## config.mk

```make
export PLATFORM = asap7
export DESIGN_NAME = seq_divider
export DESIGN_NICKNAME = d
export VERILOG_FILES = /design/src/rtl/seq_divider.sv
export SDC_FILE = /design/constraint.sdc
export NUM_CORES = 1
export LEC_CHECK = 0
export BUFFER_PORTS_ARGS = -buffer_cell BUFx4_ASAP7_75t_R
export CORE_MARGIN = 1.2
export CORE_UTILIZATION = 25
export CORNER = TC
export DETAILED_ROUTE_END_ITERATION = 16
export MAX_ROUTING_LAYER = M5
export PLACE_DENSITY = 0.42
export SLEW_MARGIN = 20
export SYNTH_ARGS = -nofsm -noshare
export SYNTH_HDL_FRONTEND = slang
export SYNTH_SLANG_ARGS = --single-unit
```

## constraint.sdc

```tcl
# times in ps, capacitances in fF
create_clock -name clk -period 330 [get_ports clk]
set_input_delay 66 -clock clk [delete_from_list [all_inputs] [get_ports clk]]
set_output_delay 66 -clock clk [all_outputs]
set_load 5 [all_outputs]
```

## src/rtl/seq_divider.sv

```systemverilog
// -----------------------------------------------------------------------------
// seq_divider
//
// Iterative restoring unsigned divider producing one quotient bit per clock.
// It is the inverse of the vedic multiplier family: given a product and one
// factor it recovers the other factor, for example p / b -> a.
//
// Ports
//   clk          system clock, rising edge
//   rst_n        asynchronous active-low reset
//   in_valid     operands present on dividend/divisor
//   in_ready     divider idle and able to accept operands
//   dividend     unsigned dividend  [WIDTH-1:0]
//   divisor      unsigned divisor   [WIDTH-1:0]
//   out_valid    result present on quotient/remainder/div_by_zero
//   out_ready    consumer accepts the result
//   quotient     unsigned quotient  [WIDTH-1:0]
//   remainder    unsigned remainder [WIDTH-1:0]
//   div_by_zero  result came from a zero divisor (quotient all ones,
//                remainder = dividend)
//
// Parameters
//   WIDTH        operand/result width, 2..32
//
// Optional build macro
//   SEQ_DIVIDER_EARLY_EXIT_EN  when defined, a non-zero divisor larger than
//                              the dividend finishes at the accept edge
//                              (quotient 0, remainder = dividend) instead of
//                              running the full WIDTH-cycle iteration.
// -----------------------------------------------------------------------------
module seq_divider #(
    parameter int WIDTH = 4
) (
    input  logic             clk,
    input  logic             rst_n,
    input  logic             in_valid,
    output logic             in_ready,
    input  logic [WIDTH-1:0] dividend,
    input  logic [WIDTH-1:0] divisor,
    output logic             out_valid,
    input  logic             out_ready,
    output logic [WIDTH-1:0] quotient,
    output logic [WIDTH-1:0] remainder,
    output logic             div_by_zero
);

    localparam int CNT_W = $clog2(WIDTH + 1);

    typedef enum logic [1:0] {
        IDLE = 2'd0,
        CALC = 2'd1,
        DONE = 2'd2
    } state_t;

    state_t             state_q, state_d;
    logic [WIDTH-1:0]   dvd_q,   dvd_d;
    logic [WIDTH-1:0]   dvs_q,   dvs_d;
    logic [WIDTH-1:0]   rem_q,   rem_d;
    logic [WIDTH-1:0]   quot_q,  quot_d;
    logic [CNT_W-1:0]   cnt_q,   cnt_d;
    logic               dbz_q,   dbz_d;

    logic [WIDTH:0]     r_shift;
    logic [WIDTH-1:0]   r_sub;
    logic               q_bit;
    logic               early_exit;

    always_ff @(posedge clk or negedge rst_n) begin
        if (!rst_n) begin
            state_q <= IDLE;
            dvd_q   <= '0;
            dvs_q   <= '0;
            rem_q   <= '0;
            quot_q  <= '0;
            cnt_q   <= '0;
            dbz_q   <= 1'b0;
        end else begin
            state_q <= state_d;
            dvd_q   <= dvd_d;
            dvs_q   <= dvs_d;
            rem_q   <= rem_d;
            quot_q  <= quot_d;
            cnt_q   <= cnt_d;
            dbz_q   <= dbz_d;
        end
    end

    always_comb begin
        state_d = state_q;
        dvd_d   = dvd_q;
        dvs_d   = dvs_q;
        rem_d   = rem_q;
        quot_d  = quot_q;
        cnt_d   = cnt_q;
        dbz_d   = dbz_q;

        // The stored partial remainder is always below the divisor, so only
        // the shifted value needs the extra bit. When the compare succeeds the
        // difference is again below the divisor and fits in WIDTH bits, which
        // makes the truncated subtraction exact.
        r_shift = {rem_q, dvd_q[WIDTH-1]};
        q_bit   = (r_shift >= {1'b0, dvs_q});
        r_sub   = r_shift[WIDTH-1:0] - dvs_q;

`ifdef SEQ_DIVIDER_EARLY_EXIT_EN
        early_exit = (dividend < divisor);
`else
        early_exit = 1'b0;
`endif

        case (state_q)
            IDLE: begin
                if (in_valid) begin
                    dvd_d   = dividend;
                    dvs_d   = divisor;
                    rem_d   = '0;
                    quot_d  = '0;
                    dbz_d   = 1'b0;
                    cnt_d   = CNT_W'(WIDTH);
                    state_d = CALC;
                    if (divisor == '0) begin
                        // Zero divisor bypasses the iteration entirely.
                        quot_d  = '1;
                        rem_d   = dividend;
                        dbz_d   = 1'b1;
                        cnt_d   = '0;
                        state_d = DONE;
                    end else if (early_exit) begin
                        rem_d   = dividend;
                        cnt_d   = '0;
                        state_d = DONE;
                    end
                end
            end
            CALC: begin
                rem_d  = q_bit ? r_sub : r_shift[WIDTH-1:0];
                quot_d = {quot_q[WIDTH-2:0], q_bit};
                dvd_d  = {dvd_q[WIDTH-2:0], 1'b0};
                cnt_d  = cnt_q - CNT_W'(1);
                if (cnt_q == CNT_W'(1)) begin
                    state_d = DONE;
                end
            end
            DONE: begin
                if (out_ready) begin
                    state_d = IDLE;
                end
            end
            default: begin
                state_d = IDLE;
            end
        endcase
    end

    assign in_ready    = (state_q == IDLE);
    assign out_valid   = (state_q == DONE);
    assign quotient    = quot_q;
    assign remainder   = rem_q;
    assign div_by_zero = dbz_q;

endmodule
```

==> run_results.csv, run 1 <==
group,metric,value,unit
yosys,ys_ff_latch,22,
final_layout,finalNonFillerCells,235,
setup_path,reg2reg_from,"dvd_q[3]$_DFFE_PN0P_",
power_and_ir_drop,power.density,23800,nW/µm²
cts,clock_latency,49,ps
sta,finalCritPeriodShare,0.868,
cts,h-tree-depth,1,
yosys,synth_top_area_share,0.452,
yosys,yosysTopAreaCell,"DFFASRHQNx1",
place,port_buffers,22,
setup_path,crit_arrival,220,ps
final_layout,num_antenna_cells,0,
yosys,synth_simple_gate_area_share,0.153,
yosys,ys.flop_type,"DFFASRHQNx1",
die,design.core.area,71.4,µm²
power_and_ir_drop,p_leak,14.3,nW
detailed_routing,detail-route-antenna-nets,0,
sta,min_period,286,ps
yosys,ys_seq_area_frac,0.452,
sta,drv_slew,0,
setup_path,cp_max_fo,7,
setup_path,ff2ff_setup_slack,63,ps
die,ios,23,
sta,finalHoldViolCount,0,
die,rows,31,
place,gp_congestion,0.616,
sta,fin_tns_setup,0,ps
place,placed_area,23.2,µm²
yosys,syn_area,18.4,µm²
detailed_routing,num_vias,1336,
die,die_area,121,µm²
outcome,outcome,"complete, no violations",
yosys,synth_xor_area_frac,0.0451,
flow_run,maxCapViolCount,0,
global_route,grt_pass1_wl,655,µm
cts,cts_resized,0,
yosys,syn_inst,129,
cts,cts-root-buf,"BUFx2",
sta,holdWs,18.9,ps
setup_path,crit_path_start_kind,"register",
yosys,netlist_top_cells_area,"DFFASRHQNx1 45%, AO21x1 6.6%, INVx1 4.3%",
place,post-place-ws,64.5,ps
cts,cts.clk_slew.worst_paths,38,ps
sta,tightestPinTransition,110,ps
detailed_routing,drtIter0Drc,66,
global_route,grt_use_m2,0.107,
global_route,grtUsagem4,0.0108,
cts,clock-sinks,22,
die,start_util,0.258,
setup_path,rr_worst_depth,6,
setup_path,endpoint_kind,"primary output",
yosys,synth_compound_area_frac,0.259,
global_route,busiest_layer,"M2",
cts,postCtsSetupBuffers,0,
die,die_h,11.0,µm
yosys,async_reset_ff_frac,1.00,
yosys,yosysWarnings,1,
sta,rsz0062_at_grt,"false",
setup_path,r2r_end,"remainder[2]$_DFFE_PN0P_",
power_and_ir_drop,ir_worst_vdd,3.08,mV
global_route,grt_pass1_vias,1250,
yosys,synthAdderAreaFrac,0.0111,
detailed_routing,drt_pass1_iterations,2,
yosys,synth_comb_area_leader,"compound AO/OA/AOI/OAI gates",
final_layout,drive_gt1_frac,0.312,
global_route,use_m3,0.0782,
detailed_routing,wl_per_cell,1.77,µm
sta,clock_skew,4.07,ps
yosys,synth_most_common_cell,"DFFASRHQNx1",
place,dp_cells,231,
power_and_ir_drop,power,0.561,mW
final_layout,area_growth,28.0,%
die,fp.dieW,11.0,µm
final_layout,final_design_area_no_fill,23.6,µm²
setup_path,path_class,"register to primary output",
final_layout,nets,187,
place,place_hpwl,306,µm
detailed_routing,drcViolationCount,0,
cts,clockBufferDepth,2,
yosys,synth_common_cells,"22 x DFFASRHQNx1, 18 x INVx1, 14 x AO21x1",
global_route,overflow,0,
sta,layout_setup_ws,43.6,ps
cts,cts_tree,"built",
sta,max-slew-margin-rel,0.656,
worst_hold_path,min_path_type,"input port to asynchronous set/reset pin",
sta,fmaxAchievable,3490,MHz
global_route,grt.total_usage,0.0558,
final_layout,fillers,387,
detailed_routing,totalWireLength,415,µm
yosys,syn_avg_cell_area,0.143,µm²
detailed_routing,vias_per_cell,5.69,
sta,setup_viol,0,
global_route,grt_max_degree,23,
setup_path,critPathRequiredTime,264,ps
final_layout,utilization,0.331,
cts,holdBufCountCts,0,
cts,cts_buffers,3,
yosys,synth_cell_types,31,
## power breakdown
group / internal [mW] / total [mW] / leakage [nW] / switching [mW]
clock: 0.0196 / 0.0447 / 0.443 / 0.0251
sequential: 0.137 / 0.184 / 3.85 / 0.0471
combinational: 0.162 / 0.333 / 10.0 / 0.171
## flip-flops by register name, summed over array words and instances, names as in the netlist
signal       count
div_by_zero      1
cnt_q            3
dvs_q            4
quotient         4
dvd_q            4
remainder        4
state_q          2
## metal layers
metal  wire length (µm)  up-vias
M1                    -      495
M2                  191      766
M3                  185       61
M4                   24       14
M5                   14        0
M6                    0        0
M7                    0        -
## placed cells by master, fill, tap and decap left out, types with 4 or more instances in the layout
cell type / n
AND2x2: 8
TIEHIx1: 22
DFFASRHQNx1: 22
AO221x1: 5
BUFx4: 22
INVx1: 18
NAND2x1: 8
OA211x2: 4
AOI21x1: 6
AO21x1: 14
OA21x2: 4
## critical path: stages, from the launching register on
cell and delay, ps:
DFFASRHQNx1 82, BUFx3 36, AND2x2 22, BUFx4 30
## layout make-up
class | count | area [µm²] | area share
Timing Repair Buffer | 24 | 2.42 | 0.103
Inverter | 22 | 1.04 | 0.0439
Clock buffer | 4 | 0.394 | 0.0167
Tie cell | 22 | 0.962 | 0.0408
Sequential cell | 22 | 8.34 | 0.353
Multi-Input combinational cell | 79 | 8.65 | 0.366
Tap cell | 62 | 1.81 | 0.0766
## logic make-up (layout without fill, tap and decap cells)
family	count (synthesis)	in the layout
adders and majority gates	1	1
xor gates and xnor gates	5	5
other	1	22
AOI/OAI and AO/OA	42	42
and+or+nand+nor	31	31
buffers and inverters	27	50
DFF	22	22
## worst max-delay path by stage
| stage | to | from |
|---|---|---|
| after CTS | in_ready | state_q[1]$_DFFE_PN0P_ |
| final | in_ready | state_q[1]$_DFFE_PN0P_ |
| after detailed placement | remainder[2]$_DFFE_PN0P_ | dvd_q[3]$_DFFE_PN0P_ |
| after global routing | in_ready | state_q[1]$_DFFE_PN0P_ |
| after floorplan | remainder[2]$_DFFE_PN0P_ | dvd_q[3]$_DFFE_PN0P_ |
| after global placement | remainder[2]$_DFFE_PN0P_ | dvd_q[3]$_DFFE_PN0P_ |
(Power assumes the default switching activity.)
==> run 2: changes to the inputs <==
--- a/config.mk
+++ b/config.mk
@@ -6,7 +6,7 @@
 export NUM_CORES = 1
 export LEC_CHECK = 0
 export BUFFER_PORTS_ARGS = -buffer_cell BUFx4_ASAP7_75t_R
-export CORE_MARGIN = 1.2
+export CORE_MARGIN = 1.5
 export CORE_UTILIZATION = 25
 export CORNER = TC
 export DETAILED_ROUTE_END_ITERATION = 16
==> run 2 against run 1 <==
  * Final area did not move
  * Clock skew up 0.13 ps
  * Routed wire length increased by 1.4%
  * Combinational power hardly changed
  * Hold slack got worse by 2.6 ps
  * Utilization stayed put
  * Cell count stayed put
  * Clock power rose by 0.9%
  * Die area is 11% higher
  * Fmax down 0.59%
==> run_results.csv, run 2 (synthesis gave the netlist of run 1 again) <==
group,metric,value,unit
sta,fmaxAchievable,3470,MHz
flow_run,maxCapViolCount,0,
cts,cts-root-buf,"BUFx2",
power_and_ir_drop,p_int,0.318,mW
sta,min_period,288,ps
cts,holdBufCountCts,0,
detailed_routing,drt_pass1_iterations,4,
detailed_routing,wl_per_cell,1.79,µm
sta,fin_tns_setup,0,ps
setup_path,rr_worst_depth,6,
global_route,grt_pass1_vias,1323,
cts,clock_latency,49,ps
outcome,outcome,"complete, no violations",
power_and_ir_drop,power.density,23800,nW/µm²
sta,max-slew-margin-rel,0.665,
setup_path,ff2ff_setup_slack,66,ps
cts,clockBufferDepth,2,
sta,finalCritPeriodShare,0.873,
global_route,grt_max_degree,23,
setup_path,worstPathCellList,"BUFx3 > AND2x2 > BUFx4",
setup_path,reg2reg_from,"dvd_q[3]$_DFFE_PN0P_",
detailed_routing,vias_per_cell,5.63,
final_layout,area_growth,28.0,%
sta,holdWs,16.2,ps
setup_path,path_class,"register to primary output",
sta,drv_slew,0,
die,start_util,0.258,
die,design.core.area,71.4,µm²
global_route,grt.total_usage,0.0520,
power_and_ir_drop,p_clk_frac,0.080,
die,fp.dieW,11.6,µm
detailed_routing,detail-route-antenna-nets,0,
cts,clock-sinks,22,
die,die_area,134,µm²
power_and_ir_drop,p_leak,14.3,nW
sta,layout_setup_ws,41.9,ps
place,post-place-ws,65.6,ps
sta,setup_viol,0,
sta,finalHoldViolCount,0,
cts,cts_resized,0,
power_and_ir_drop,sequentialPowerShare,0.327,
final_layout,num_antenna_cells,0,
cts,cts_tree,"built",
sta,tightestPinTransition,107,ps
cts,postCtsSetupBuffers,0,
power_and_ir_drop,p_sw_frac,0.432,
cts,cts.clk_slew.worst_paths,40,ps
power_and_ir_drop,p_switching,0.242,mW
setup_path,endpoint_kind,"primary output",
die,rows,31,
place,gp_congestion,0.581,
die,ios,23,
global_route,grt_pass1_wl,684,µm
detailed_routing,totalWireLength,421,µm
cts,cts_buffers,3,
die,die_h,11.6,µm
sta,rsz0062_at_grt,"false",
setup_path,startpoint,"state_q[1]$_DFFE_PN0P_",
setup_path,cp_max_fo,7,
worst_hold_path,min_path_type,"input port to asynchronous set/reset pin",
final_layout,drive_gt1_frac,0.312,
final_layout,nets,187,
setup_path,crit_path_end,"in_ready",
detailed_routing,drtIter0Drc,28,
sta,clock_skew,4.20,ps
place,placed_area,23.2,µm²
setup_path,slowest_delay,83,ps
setup_path,cp_slowest_cell,"DFFASRHQNx1",
detailed_routing,drcViolationCount,0,
power_and_ir_drop,ir_worst_vdd,3.33,mV
final_layout,final_cell_mix,"22 x DFFASRHQNx1, 22 x TIEHIx1, 22 x BUFx4",
place,port_buffers,22,
setup_path,crit_path_start_kind,"register",
cts,h-tree-depth,1,
setup_path,critPathRequiredTime,264,ps
detailed_routing,num_vias,1323,
final_layout,final_design_area_no_fill,23.6,µm²
global_route,overflow,0,
place,place_hpwl,313,µm
setup_path,r2r_end,"remainder[2]$_DFFE_PN0P_",
power_and_ir_drop,combPwrFrac,0.592,
setup_path,crit_arrival,222,ps
[run 2: final cells by class]
class	instances	area (µm²)
Tie cell	22	0.962
Timing Repair Buffer	24	2.42
Multi-Input combinational cell	79	8.65
Inverter	22	1.04
Clock buffer	4	0.394
Fill cell	376	47.8
Tap cell	62	1.81
Sequential cell	22	8.34
[run 2: worst min path at each step]
stage,slack (ps),to,startpoint
after global placement,59,div_by_zero$_DFFE_PN0P_,div_by_zero$_DFFE_PN0P_
after CTS,17,remainder[3]$_DFFE_PN0P_,rst_n
after floorplan,45,cnt_q[0]$_DFFE_PN0P_,rst_n
final,16,remainder[3]$_DFFE_PN0P_,rst_n
after detailed placement,60,div_by_zero$_DFFE_PN0P_,div_by_zero$_DFFE_PN0P_
after global routing,16,remainder[3]$_DFFE_PN0P_,rst_n
[run 2: power groups by stage]
stage	combinational (mW)	sequential, mW	clock (mW)
5_1_grt	0.351	0.188	0.0484
6_report	0.332	0.184	0.0451
3_3_place_gp	0.333	0.187	0
4_1_cts	0.336	0.185	0.0466
2_1_floorplan	0.277	0.177	0
3_5_place_dp	0.334	0.188	0
[run 2: through the flow]
stage	total power, mW	instances	util
after detailed placement	0.521	231	0.325
after global routing	0.587	235	0.331
final	0.561	235	0.331
after floorplan	0.454	150	-
after CTS	0.567	235	0.331
after global placement	0.521	231	0.325
[run 2: layer usage]
metal / global-route usage / wire length (µm) / up-vias / share of wire
M3: 0.0738 / 188 / 74 / 0.45
M5: 0.0137 / 17 / 0 / 0.040
M1: - / - / 496 / -
M4: 0.0121 / 31 / 17 / 0.074
M2: 0.0956 / 183 / 736 / 0.43
M6: - / 0 / 0 / 0
M7: - / 0 / - / 0
[run 2: critical path, delay by kind of cell (launching register included)]
| kind | cells | cell delay (ps) |
|---|---|---|
| simple gates | 1 | 23 |
| buf+inv | 2 | 66 |
| flops | 1 | 83 |
==> run 3: changes to the inputs <==
--- a/config.mk
+++ b/config.mk
@@ -12,6 +12,7 @@
 export DETAILED_ROUTE_END_ITERATION = 16
 export MAX_ROUTING_LAYER = M5
 export PLACE_DENSITY = 0.42
+export REMOVE_ABC_BUFFERS = 1
 export SLEW_MARGIN = 20
 export SYNTH_ARGS = -nofsm -noshare
 export SYNTH_HDL_FRONTEND = slang
==> run 3 against run 2 <==
  * Final area is 0.37% lower
  * Critical path depth is 1 lower
  * Sequential power hardly changed
  * Combinational power is 2% lower
  * Register-to-register slack worse by 7 ps
  * Sequential cell count stayed put
  * Worst setup slack better by 1.1 ps
  * Critical path type unchanged
  * Critical endpoint unchanged
  * Highest routed layer unchanged
==> run_results.csv, run 3 (synthesis gave the netlist of run 1 again) <==
group,metric,value,unit
worst_hold_path,min_path_type,"input port to asynchronous set/reset pin",
power_and_ir_drop,power.density,23800,nW/µm²
detailed_routing,num_vias,1313,
die,ios,23,
cts,clock_latency,49,ps
outcome,outcome,"complete, no violations",
detailed_routing,drt_pass1_iterations,2,
sta,finalCritPeriodShare,0.870,
cts,postCtsSetupBuffers,0,
die,rows,31,
sta,fin_tns_setup,0,ps
final_layout,nets,186,
place,port_buffers,22,
cts,cts_buffers,3,
final_layout,final_design_area_no_fill,23.5,µm²
die,start_util,0.258,
sta,rsz0062_at_grt,"false",
final_layout,num_antenna_cells,0,
cts,clock-sinks,22,
detailed_routing,detail-route-antenna-nets,0,
power_and_ir_drop,power,0.559,mW
final_layout,fillers,376,
detailed_routing,wl_m2,187,µm
sta,fmaxAchievable,3480,MHz
setup_path,cp_slowest_cell,"DFFASRHQNx1",
detailed_routing,vias_per_cell,5.61,
global_route,use_m3,0.0679,
cts,cts_resized,0,
sta,finalHoldViolCount,0,
global_route,grt.total_usage,0.0502,
setup_path,crit_arrival,221,ps
setup_path,endpoint_kind,"primary output",
setup_path,r2r_end,"remainder[1]$_DFFE_PN0P_",
final_layout,drive_gt1_frac,0.308,
detailed_routing,wl_per_cell,1.74,µm
setup_path,worstPathCellList,"AND2x2 > BUFx4",
sta,max-slew-margin-rel,0.664,
cts,cts-root-buf,"BUFx2",
sta,setup_viol,0,
cts,clockBufferDepth,2,
setup_path,cp_max_fo,10,
place,placed_area,23.1,µm²
global_route,grtUsagem4,0.0130,
place,dp_cells,230,
global_route,overflow,0,
final_layout,final_cell_mix,"22 x DFFASRHQNx1, 22 x TIEHIx1, 22 x BUFx4",
sta,clock_skew,4.00,ps
setup_path,critPathRequiredTime,264,ps
global_route,grt_max_degree,23,
cts,cts_tree,"built",
power_and_ir_drop,p_leak,14.2,nW
detailed_routing,drcViolationCount,0,
cts,cts.clk_slew.worst_paths,40,ps
setup_path,crit_path_start_kind,"register",
setup_path,reg2reg_from,"state_q[1]$_DFFE_PN0P_",
sta,min_period,287,ps
die,design.core.area,71.4,µm²
final_layout,area_growth,27.5,%
global_route,busiest_layer,"M2",
setup_path,ff2ff_setup_slack,59,ps
setup_path,slowest_delay,102,ps
setup_path,path_class,"register to primary output",
die,fp.dieW,11.6,µm
detailed_routing,totalWireLength,408,µm
die,die_area,134,µm²
flow_run,maxCapViolCount,0,
final_layout,finalNonFillerCells,234,
place,place_hpwl,304,µm
detailed_routing,drtIter0Drc,28,
detailed_routing,wl_m3,181,µm
global_route,grt_use_m2,0.0957,
sta,tightestPinTransition,108,ps
detailed_routing,wl_m4,27,µm
global_route,grt_pass1_wl,658,µm
die,die_h,11.6,µm
cts,h-tree-depth,1,
power_and_ir_drop,ir_worst_vdd,2.81,mV
cts,holdBufCountCts,0,
global_route,grt_pass1_vias,1246,
sta,drv_slew,0,
place,gp_congestion,0.578,
setup_path,rr_worst_depth,4,
final_layout,utilization,0.329,
==> run 3: cell types whose count changed in the layout (fill, tap and decap cells not counted), sizes merged <==
cell  before  now
BUF       28   27
==> run 3: area by class of cell <==
class                      count  area, µm²  area share
multi-input combinational     79       8.65       0.368
sequential                    22       8.34       0.355
timing repair buffer          23       2.33      0.0992
tap                           62       1.81      0.0769
inverter                      22       1.04      0.0440
tie                           22      0.962      0.0409
clock buffer                   4      0.394      0.0167
==> run 3: stage by stage <==
step	setup slack [ps]	hold slack, ps
floorplan	67.6	44.8
global placement	68.2	59.0
detailed placement	65.5	60.5
CTS	40.7	16.8
global route	33.2	14.7
finish	43.1	16.1
==> run 3: worst max path at each step <==
stage / startpoint / end / slack [ps] / cells past startpoint
after floorplan: state_q[1]$_DFFE_PN0P_ / remainder[1]$_DFFE_PN0P_ / 68 / 5
after global routing: state_q[1]$_DFFE_PN0P_ / in_ready / 33 / 2
final: state_q[1]$_DFFE_PN0P_ / in_ready / 43 / 2
after CTS: state_q[1]$_DFFE_PN0P_ / in_ready / 41 / 2
after global placement: dvd_q[3]$_DFFE_PN0P_ / remainder[2]$_DFFE_PN0P_ / 68 / 6
after detailed placement: dvd_q[3]$_DFFE_PN0P_ / remainder[2]$_DFFE_PN0P_ / 65 / 6
==> run 3: per-layer routing <==
layer,part of all wire,vias up
M3,0.44,50
M5,0.032,0
M6,0,0
M1,-,493
M4,0.066,14
M7,0,-
M2,0.46,756
==> run 3: where the power goes <==
group / internal [mW] / switching [mW] / leakage [nW]
combinational: 0.161 / 0.166 / 9.91
sequential: 0.137 / 0.0494 / 3.85
clock: 0.0196 / 0.0257 / 0.443
total: 0.317 / 0.242 / 14.2
==> run 3: worst max-delay path, delay by kind of cell (launching register included) <==
family	cells	cell delay (ps)
buf+inv	1	31
flops	1	102
simple gates	1	38
